File: src/rtl/byte_serial_adder_pkg.sv
// Shared types and constants for the byte-serial adder.
package byte_serial_adder_pkg;

    localparam int unsigned BYTE_W = 8;

    typedef enum logic {
        IDLE = 1'b0,
        BUSY = 1'b1
    } state_t;

endpackage

File: src/rtl/byte_serial_adder_fa8.sv
// Combinational 8-bit full adder used as the byte slice of the serial adder.
module fullAdder_8bit
    import byte_serial_adder_pkg::*;
(
    input  logic [BYTE_W-1:0] a,
    input  logic [BYTE_W-1:0] b,
    input  logic              cin,
    output logic [BYTE_W-1:0] sum,
    output logic              cout
);

    logic [BYTE_W:0] carry;

    always_comb begin
        carry[0] = cin;
        for (int unsigned i = 0; i < BYTE_W; i++) begin
            sum[i]     = a[i] ^ b[i] ^ carry[i];
            carry[i+1] = (a[i] & b[i]) | (carry[i] & (a[i] ^ b[i]));
        end
        cout = carry[BYTE_W];
    end

endmodule

File: src/rtl/byte_serial_adder.sv
// Multi-byte add/subtract, one operand byte pair per beat, LSB first.
// Optional signed-overflow output enabled by macro BYTE_SERIAL_ADDER_OVF_EN.
module byte_serial_adder
    import byte_serial_adder_pkg::*;
#(
    parameter int unsigned MAX_BEATS = 16
) (
    input  logic              clk,
    input  logic              rst_n,
    input  logic              in_valid,
    output logic              in_ready,
    input  logic [BYTE_W-1:0] in_x,
    input  logic [BYTE_W-1:0] in_y,
    input  logic              in_sub,
    input  logic              in_last,
    output logic              out_valid,
    input  logic              out_ready,
    output logic [BYTE_W-1:0] out_sum,
    output logic              out_last,
    output logic              out_cout,
    output logic              out_err
`ifdef BYTE_SERIAL_ADDER_OVF_EN
    ,
    output logic              out_ovf
`endif
);

    state_t            state;
    logic              carry_q;
    logic              sub_q;
    logic [7:0]        beat_cnt;

    logic              accept;
    logic              first;
    logic              sub_eff;
    logic              cin;
    logic [BYTE_W-1:0] y_eff;
    logic [BYTE_W-1:0] sum;
    logic              cout;
    logic [7:0]        beat_num;
    logic              at_max;
    logic              close;

    assign in_ready = !out_valid || out_ready;
    assign accept   = in_valid && in_ready;
    assign first    = (state == IDLE);
    assign sub_eff  = first ? in_sub : sub_q;
    assign cin      = first ? in_sub : carry_q;
    assign y_eff    = sub_eff ? ~in_y : in_y;
    assign beat_num = beat_cnt + 8'd1;
    assign at_max   = (beat_num == 8'(MAX_BEATS));
    assign close    = in_last || at_max;

    fullAdder_8bit u_fa (
        .a    (in_x),
        .b    (y_eff),
        .cin  (cin),
        .sum  (sum),
        .cout (cout)
    );

`ifdef BYTE_SERIAL_ADDER_OVF_EN
    // Carry into the MSB recovered from the MSB sum bit.
    logic carry7;
    assign carry7 = in_x[BYTE_W-1] ^ y_eff[BYTE_W-1] ^ sum[BYTE_W-1];
`endif

    always_ff @(posedge clk or negedge rst_n) begin
        if (!rst_n) begin
            state     <= IDLE;
            carry_q   <= 1'b0;
            sub_q     <= 1'b0;
            beat_cnt  <= '0;
            out_valid <= 1'b0;
            out_sum   <= '0;
            out_last  <= 1'b0;
            out_cout  <= 1'b0;
            out_err   <= 1'b0;
`ifdef BYTE_SERIAL_ADDER_OVF_EN
            out_ovf   <= 1'b0;
`endif
        end else if (accept) begin
            out_valid <= 1'b1;
            out_sum   <= sum;
            out_last  <= close;
            out_cout  <= close & cout;
            out_err   <= at_max & !in_last;
`ifdef BYTE_SERIAL_ADDER_OVF_EN
            out_ovf   <= close & (carry7 ^ cout);
`endif
            carry_q   <= cout;
            if (first) begin
                sub_q <= in_sub;
            end
            if (close) begin
                state    <= IDLE;
                beat_cnt <= '0;
            end else begin
                state    <= BUSY;
                beat_cnt <= beat_num;
            end
        end else if (out_ready) begin
            out_valid <= 1'b0;
        end
    end

endmodule

File: config.mk
export PLATFORM = asap7
export DESIGN_NAME = byte_serial_adder
export DESIGN_NICKNAME = d
export VERILOG_FILES = /design/src/rtl/byte_serial_adder_pkg.sv /design/src/rtl/byte_serial_adder_fa8.sv /design/src/rtl/byte_serial_adder.sv
export SDC_FILE = /design/constraint.sdc
export NUM_CORES = 1
export LEC_CHECK = 0
export ABC_AREA = 1
export BUFFER_PORTS_ARGS = -buffer_cell BUFx2_ASAP7_75t_R
export CORE_UTILIZATION = 40
export CORNER = TC
export CTS_CLUSTER_DIAMETER = 40
export CTS_CLUSTER_SIZE = 10
export DETAILED_ROUTE_END_ITERATION = 8
export GPL_TIMING_DRIVEN = 0
export PLACE_DENSITY = 0.71
export SYNTH_ARGS = -nofsm -noshare
export SYNTH_HDL_FRONTEND = slang
export SYNTH_SLANG_ARGS = --single-unit
export TNS_END_PERCENT = 30
File: constraint.sdc
# times in ps, capacitances in fF
create_clock -name clk -period 1000 [get_ports clk]
set_input_delay 100 -clock clk [delete_from_list [all_inputs] [get_ports clk]]
set_output_delay 100 -clock clk [all_outputs]
set_load 0.5 [all_outputs]
Word level (Yosys, flattened, before mapping)
Cells that the tools add are included.
W data, S select, Z words.
- add/subtract/negate cells: 1
- equality and inequality tests: 1
- muxes and demuxes: 7
- reduce and logical (&&, ||, !) cells: 6
- bitwise logic cells: 43
- operator list (cell ; count):
    $and A1 B1 Y1 ; 18
    $mux W8 ; 2
    $xor A1 B1 Y1 ; 16
    $add A8 B1 Y8 const B ; 1
    $eq A8 B5 Y1 const B ; 1
    $not A8 Y8 ; 1
    $or A1 B1 Y1 ; 8
    $mux W1 ; 5
    $logic_not A1 Y1 ; 2
    $logic_or A1 B1 Y1 ; 2
    $reduce_bool A2 Y1 ; 1
    $logic_and A1 B1 Y1 ; 1
- word-level logic and storage cells: 67
- flip-flop bits (word level): 23
- input bits: 22
- output and inout port bits: 13

Longest topological paths before layout
- depth in word-level cells: 20
- gate-level depth with buffers: 20
- mapped depth without buffers: 19

Cells and area by module
From an unflattened synthesis, not the netlist that was laid out.
- cells, all modules: 159
- area, all modules: 22.730 µm²
- modules (own cells, without submodules) (module ; seq. area each (µm²) ; area an instance (µm²) ; cells an instance ; times used):
    byte_serial_adder ; 8.719 ; 19.931 ; 135 ; 1
    fullAdder_8bit ; 0.000 ; 2.799 ; 24 ; 1

Worst setup path after synthesis
Ideal clock, no wire load.
- kind: input -> register
- start point: input in_sub
- end point: register out_sum[7]
- data arrival time: 533.1 ps
- library setup time: 19.0 ps
- data required time: 981.0 ps
- buffers on the path: 1
- slack: 447.9 ps
- stages on the path: 19
- path through: NAND2x1 OA21x2 BUFx2 XOR2x2 FAx1 FAx1 INVx1 FAx1 INVx1 FAx1 INVx1 FAx1 INVx1 FAx1 INVx1 FAx1 FAx1 AND3x1 AO21x1
- longest elaborated chain between the ends: 18
- elaborated cells on any way between the ends: 33
- classes of those cells: 3 x mux; 30 x bitwise
- ends and longest elaborated chain (element ; RTL line ; text):
    start, declared ; byte_serial_adder.sv:14 ; input logic in_sub,
    $mux W1 ; n/a ;
    $mux W8 ; byte_serial_adder.sv:49 ; assign y_eff = sub_eff ? ~in_y : in_y;
    $xor A1 B1 Y1 ; byte_serial_adder_fa8.sv:18 ; carry[i+1] = (a[i] & b[i]) | (carry[i] & (a[i] ^ b[i]));
    $and A1 B1 Y1 ; byte_serial_adder_fa8.sv:18 ;
    $or A1 B1 Y1 ; byte_serial_adder_fa8.sv:18 ;
    $and A1 B1 Y1 ; byte_serial_adder_fa8.sv:18 ;
    $or A1 B1 Y1 ; byte_serial_adder_fa8.sv:18 ;
    $and A1 B1 Y1 ; byte_serial_adder_fa8.sv:18 ;
    [... 3 more ...] ; n/a ;
    $and A1 B1 Y1 ; byte_serial_adder_fa8.sv:18 ;
    $or A1 B1 Y1 ; byte_serial_adder_fa8.sv:18 ;
    $and A1 B1 Y1 ; byte_serial_adder_fa8.sv:18 ;
    $or A1 B1 Y1 ; byte_serial_adder_fa8.sv:18 ;
    $and A1 B1 Y1 ; byte_serial_adder_fa8.sv:18 ;
    $or A1 B1 Y1 ; byte_serial_adder_fa8.sv:18 ;
    $xor A1 B1 Y1 (*) ; byte_serial_adder_fa8.sv:17 ; sum[i] = a[i] ^ b[i] ^ carry[i];
    net sum[7] ; byte_serial_adder.sv:38 ; logic [BYTE_W-1:0] sum;
    end signal, assigned ; byte_serial_adder.sv:84 ; out_sum <= sum;
    end, declared ; byte_serial_adder.sv:18 ; output logic [BYTE_W-1:0] out_sum,
The timed path passes the listed nets; every way through them passes the cells marked *.
A chain may end at the register's enable or synchronous reset.

Worst setup path in the final report
- start point: register state
- end point: register out_sum[7]
- longest elaborated chain between the ends: 18
- elaborated cells on any way between the ends: 33
- classes of those cells: 3 x mux; 30 x bitwise
- ends and longest elaborated chain (element ; RTL line ; text):
    start, declared ; byte_serial_adder.sv:28 ; state_t state;
    start signal, assigned ; byte_serial_adder.sv:70 ; state <= IDLE;
    start signal, assigned ; byte_serial_adder.sv:96 ; state <= IDLE;
    start signal, assigned ; byte_serial_adder.sv:99 ; state <= BUSY;
    $mux W1 ; n/a ;
    $mux W8 ; byte_serial_adder.sv:49 ;
    $xor A1 B1 Y1 ; byte_serial_adder_fa8.sv:18 ;
    $and A1 B1 Y1 ; byte_serial_adder_fa8.sv:18 ;
    $or A1 B1 Y1 ; byte_serial_adder_fa8.sv:18 ;
    $and A1 B1 Y1 ; byte_serial_adder_fa8.sv:18 ;
    $or A1 B1 Y1 ; byte_serial_adder_fa8.sv:18 ;
    $and A1 B1 Y1 ; byte_serial_adder_fa8.sv:18 ;
    [... 3 more ...] ; n/a ;
    $and A1 B1 Y1 ; byte_serial_adder_fa8.sv:18 ;
    $or A1 B1 Y1 ; byte_serial_adder_fa8.sv:18 ;
    $and A1 B1 Y1 ; byte_serial_adder_fa8.sv:18 ;
    $or A1 B1 Y1 ; byte_serial_adder_fa8.sv:18 ;
    $and A1 B1 Y1 ; byte_serial_adder_fa8.sv:18 ;
    $or A1 B1 Y1 ; byte_serial_adder_fa8.sv:18 ;
    $xor A1 B1 Y1 (*) ; byte_serial_adder_fa8.sv:17 ;
    net sum[7] ; byte_serial_adder.sv:38 ;
Marks and branches as above.

==> metrics.yaml <==
final_layout:
  fillers: 305
  drive_gt1_share_pct: 34.6
  nets: 236
  layout_commonest_cell: "BUFx2"
  area_growth_pct: 24.3
  final_util_pct: 52.5
  final_cell_mix: "BUFx2 (41), INVx1 (28), DFFASRHQNx1 (23), TIEHIx1 (23), AO21x1 (16)"
  antenna_cells: 0
synthesis:
  yosys.area.top_type_share_pct: 40.4
  synthTopCellsByArea: "DFFASRHQNx1 (40%), FAx1 (7.6%), AO21x1 (6.5%), OAI21x1 (5.9%), INVx1 (5.7%)"
  ys_seq_elements: 23
  ys_types: 28
  yosys.area.top_type: "DFFASRHQNx1"
  synth_area_um2: 21.6
  async_reset_ff_share_pct: 100
  synth.avg_cell_area_um2: 0.149
  synth-main-ff-cell: "DFFASRHQNx1"
  synth.yosys.warnings: 1
  synthCells: 145
  ys_seq_area_share_pct: 40.4
power_and_ir_drop:
  p_switching_w: 0.0000318
  leakage_nw: 16.7
  seqPwrFrac_pct: 38.9
  max-vdd-ir-drop_mv: 0.628
  p_int_w: 0.0000541
  pwr_density_cell_nw_per_um2: 3200
  power_frac_clock_pct: 14.4
  power_switching_share_pct: 37.0
  comb_power_share_pct: 46.8
floorplan:
  fp.dieW_um: 9.35
  coreArea_um2: 51.2
  pin_count: 35
  die_h_um: 9.35
  rows: 26
  dieArea_um2: 87.4
  initial_core_util_pct: 42.2
hold_path:
  holdCritPathClass: "register to register"
  hold_start: "carry_q"
worst_setup_path:
  r2r_cells: 19
  crit_cells: 19
  cp-start-kind: "register"
  crit_end: "out_sum[7]"
  regToRegEndpoint: "out_sum[7]"
  reg2reg_from: "state"
  critical_path_class: "register to register"
  cp_cell_sequence: "NAND2x1, OA21x2, BUFx2, XOR2x2, FAx1, FAx1, INVx1, FAx1, INVx1, FAx1, INVx1, FAx1, INVx1, FAx1, INVx1, FAx1, FAx1, AND3x1, AO21x1"
  critPathBufInv: 6
  critPathCaptureType: "register"
  slowest_stage: "DFFASRHQNx1"
  rrSetupSlack_ps: 432
  worst_ep_arrival_time_ps: 601
  crit_path_start: "state"
  critical_path_required_ps: 1033
  crit_family: "adder cells"
  crit_path_max_fanout: 9
  slowest_delay_ps: 81
  cp_common_cell: "FAx1"
placed_design:
  dpl.hpwl_um: 289
  place.gp.congestion: 0.500
  portBuffers: 34
clocking:
  clock_sinks: 23
  cts_setup_buffers: 0
  numCtsBuffers: 3
  path_clk_slew_ps: 40
  htreeDepth: 1
  cts-resized-gates: 0
  cts_root_buffer: "BUFx2"
  cts_buffer_depth: 2
  cts_tree: "done"
  hold_buffers: 0
  clk_latency_ps: 49
global_route:
  grt_max_degree: 24
  grt_pass1_vias: 1430
  gr-usage-m4_pct: 1.17
  grt_most_used_layer: "M2"
  grt_first_pass_wirelength_um: 613
  use_m3_pct: 9.90
  grtUsagem2_pct: 11.7
  grt.total_usage_pct: 5.49
  gr-total-overflow: 0
sta:
  min_period_ps: 568
  finalCritPeriodShare_pct: 56.8
  timing.setup.tns_ps: 0
  relSlewSlack_pct: 68.3
  worstMarginPinSlew_ps: 101
  rsz0062_at_grt: "false"
  finalClockSkew_ps: 4.59
  setup_violations: 0
  hold_viol: 0
  maxSlewViolCount: 0
  max_freq_mhz: 1760
routing:
  first_pass_iters: 2
  routedWlPerCell_um: 1.40
  num_vias: 1392
  ant_nets: 0
  routed_wl_um: 361
  viasPerCell: 5.42
  drt_iter0_markers: 30
  remaining_drc_errors: 0
job:
  maxCapViolations: 0
run_status:
  status: "completed"
-- synth_stat cells, types with 2 or more instances --
master / count
DFFASRHQNx1: 23
XNOR2x2: 7
AOI21x1: 5
AND3x1: 6
INVx1: 28
AND2x4: 2
XOR2x2: 5
FAx1: 8
NAND3x1: 2
OA21x2: 3
INVx2: 2
AO21x1: 16
BUFx2: 3
NOR2x1: 10
NOR2x2: 2
OAI21x1: 11
-- power by group through the flow --
| stage | clock [W] | sequential (W) | combinational, W |
|---|---|---|---|
| after floorplan | 0 | 0.0000339 | 0.0000313 |
| after global placement | 0 | 0.0000342 | 0.0000401 |
| after detailed placement | 0 | 0.0000343 | 0.0000404 |
| after CTS | 0.0000129 | 0.0000334 | 0.0000406 |
| after global routing | 0.0000133 | 0.0000337 | 0.0000427 |
| final | 0.0000124 | 0.0000334 | 0.0000402 |
-- layout make-up --
class	instances	area, µm²	share of cell area [%]
clock buffer	4	0.292	1.09
tie	23	1.01	3.75
inverter	32	1.53	5.70
tap	52	1.52	5.65
multi-input combinational	84	10.9	40.4
sequential	23	8.72	32.5
buffer	5	0.452	1.68
timing repair buffer	34	2.48	9.23
-- sequential cells by signal, summed over array words and instances (netlist names) --
signal and count:
sub_q 1, out_cout 1, out_sum 8, carry_q 1, state 1, beat_cnt 8, out_last 1, out_valid 1
out_err 1
-- cell families (layout without fill, tap and decap cells) --
kind of cell    count (synthesis)  after routing  share of synthesized area [%]
simple gates                   27             27                           15.4
compound gates                 37             37                           18.4
fa+ha+maj                       8              8                           7.56
xor+xnor                       12             12                           8.91
other cells                     1             23                          0.202
buf+inv                        37             75                           9.18
flops                          23             23                           40.4
-- worst min-delay path by stage --
stage / endpoint / cells after the start
3_5_place_dp: carry_q / 1
2_1_floorplan: carry_q / 1
5_1_grt: carry_q / 1
4_1_cts: carry_q / 1
6_report: carry_q / 1
3_3_place_gp: carry_q / 1
-- routing by layer --
| layer | part of all wire (%) | wire (µm) |
|---|---|---|
| M2 | 37 | 133 |
| M3 | 45 | 162 |
| M4 | 6.4 | 23 |
| M5 | 11 | 40 |
| M6 | 0 | 0 |
| M7 | 0 | 0 |
-- through the flow --
stage	cells	power (W)	instance area, µm²	hold WS, ps	worst slack [ps]
6_report	257	0.0000860	26.9	54.7	432
5_1_grt	257	0.0000896	26.9	56.6	390
4_1_cts	257	0.0000869	26.9	55.6	425
3_5_place_dp	253	0.0000747	26.6	57.4	401
3_3_place_gp	253	0.0000743	26.6	56.9	405
2_1_floorplan	167	0.0000652	22.6	54.7	448
Note: power is estimated with default switching activity, not from simulation.
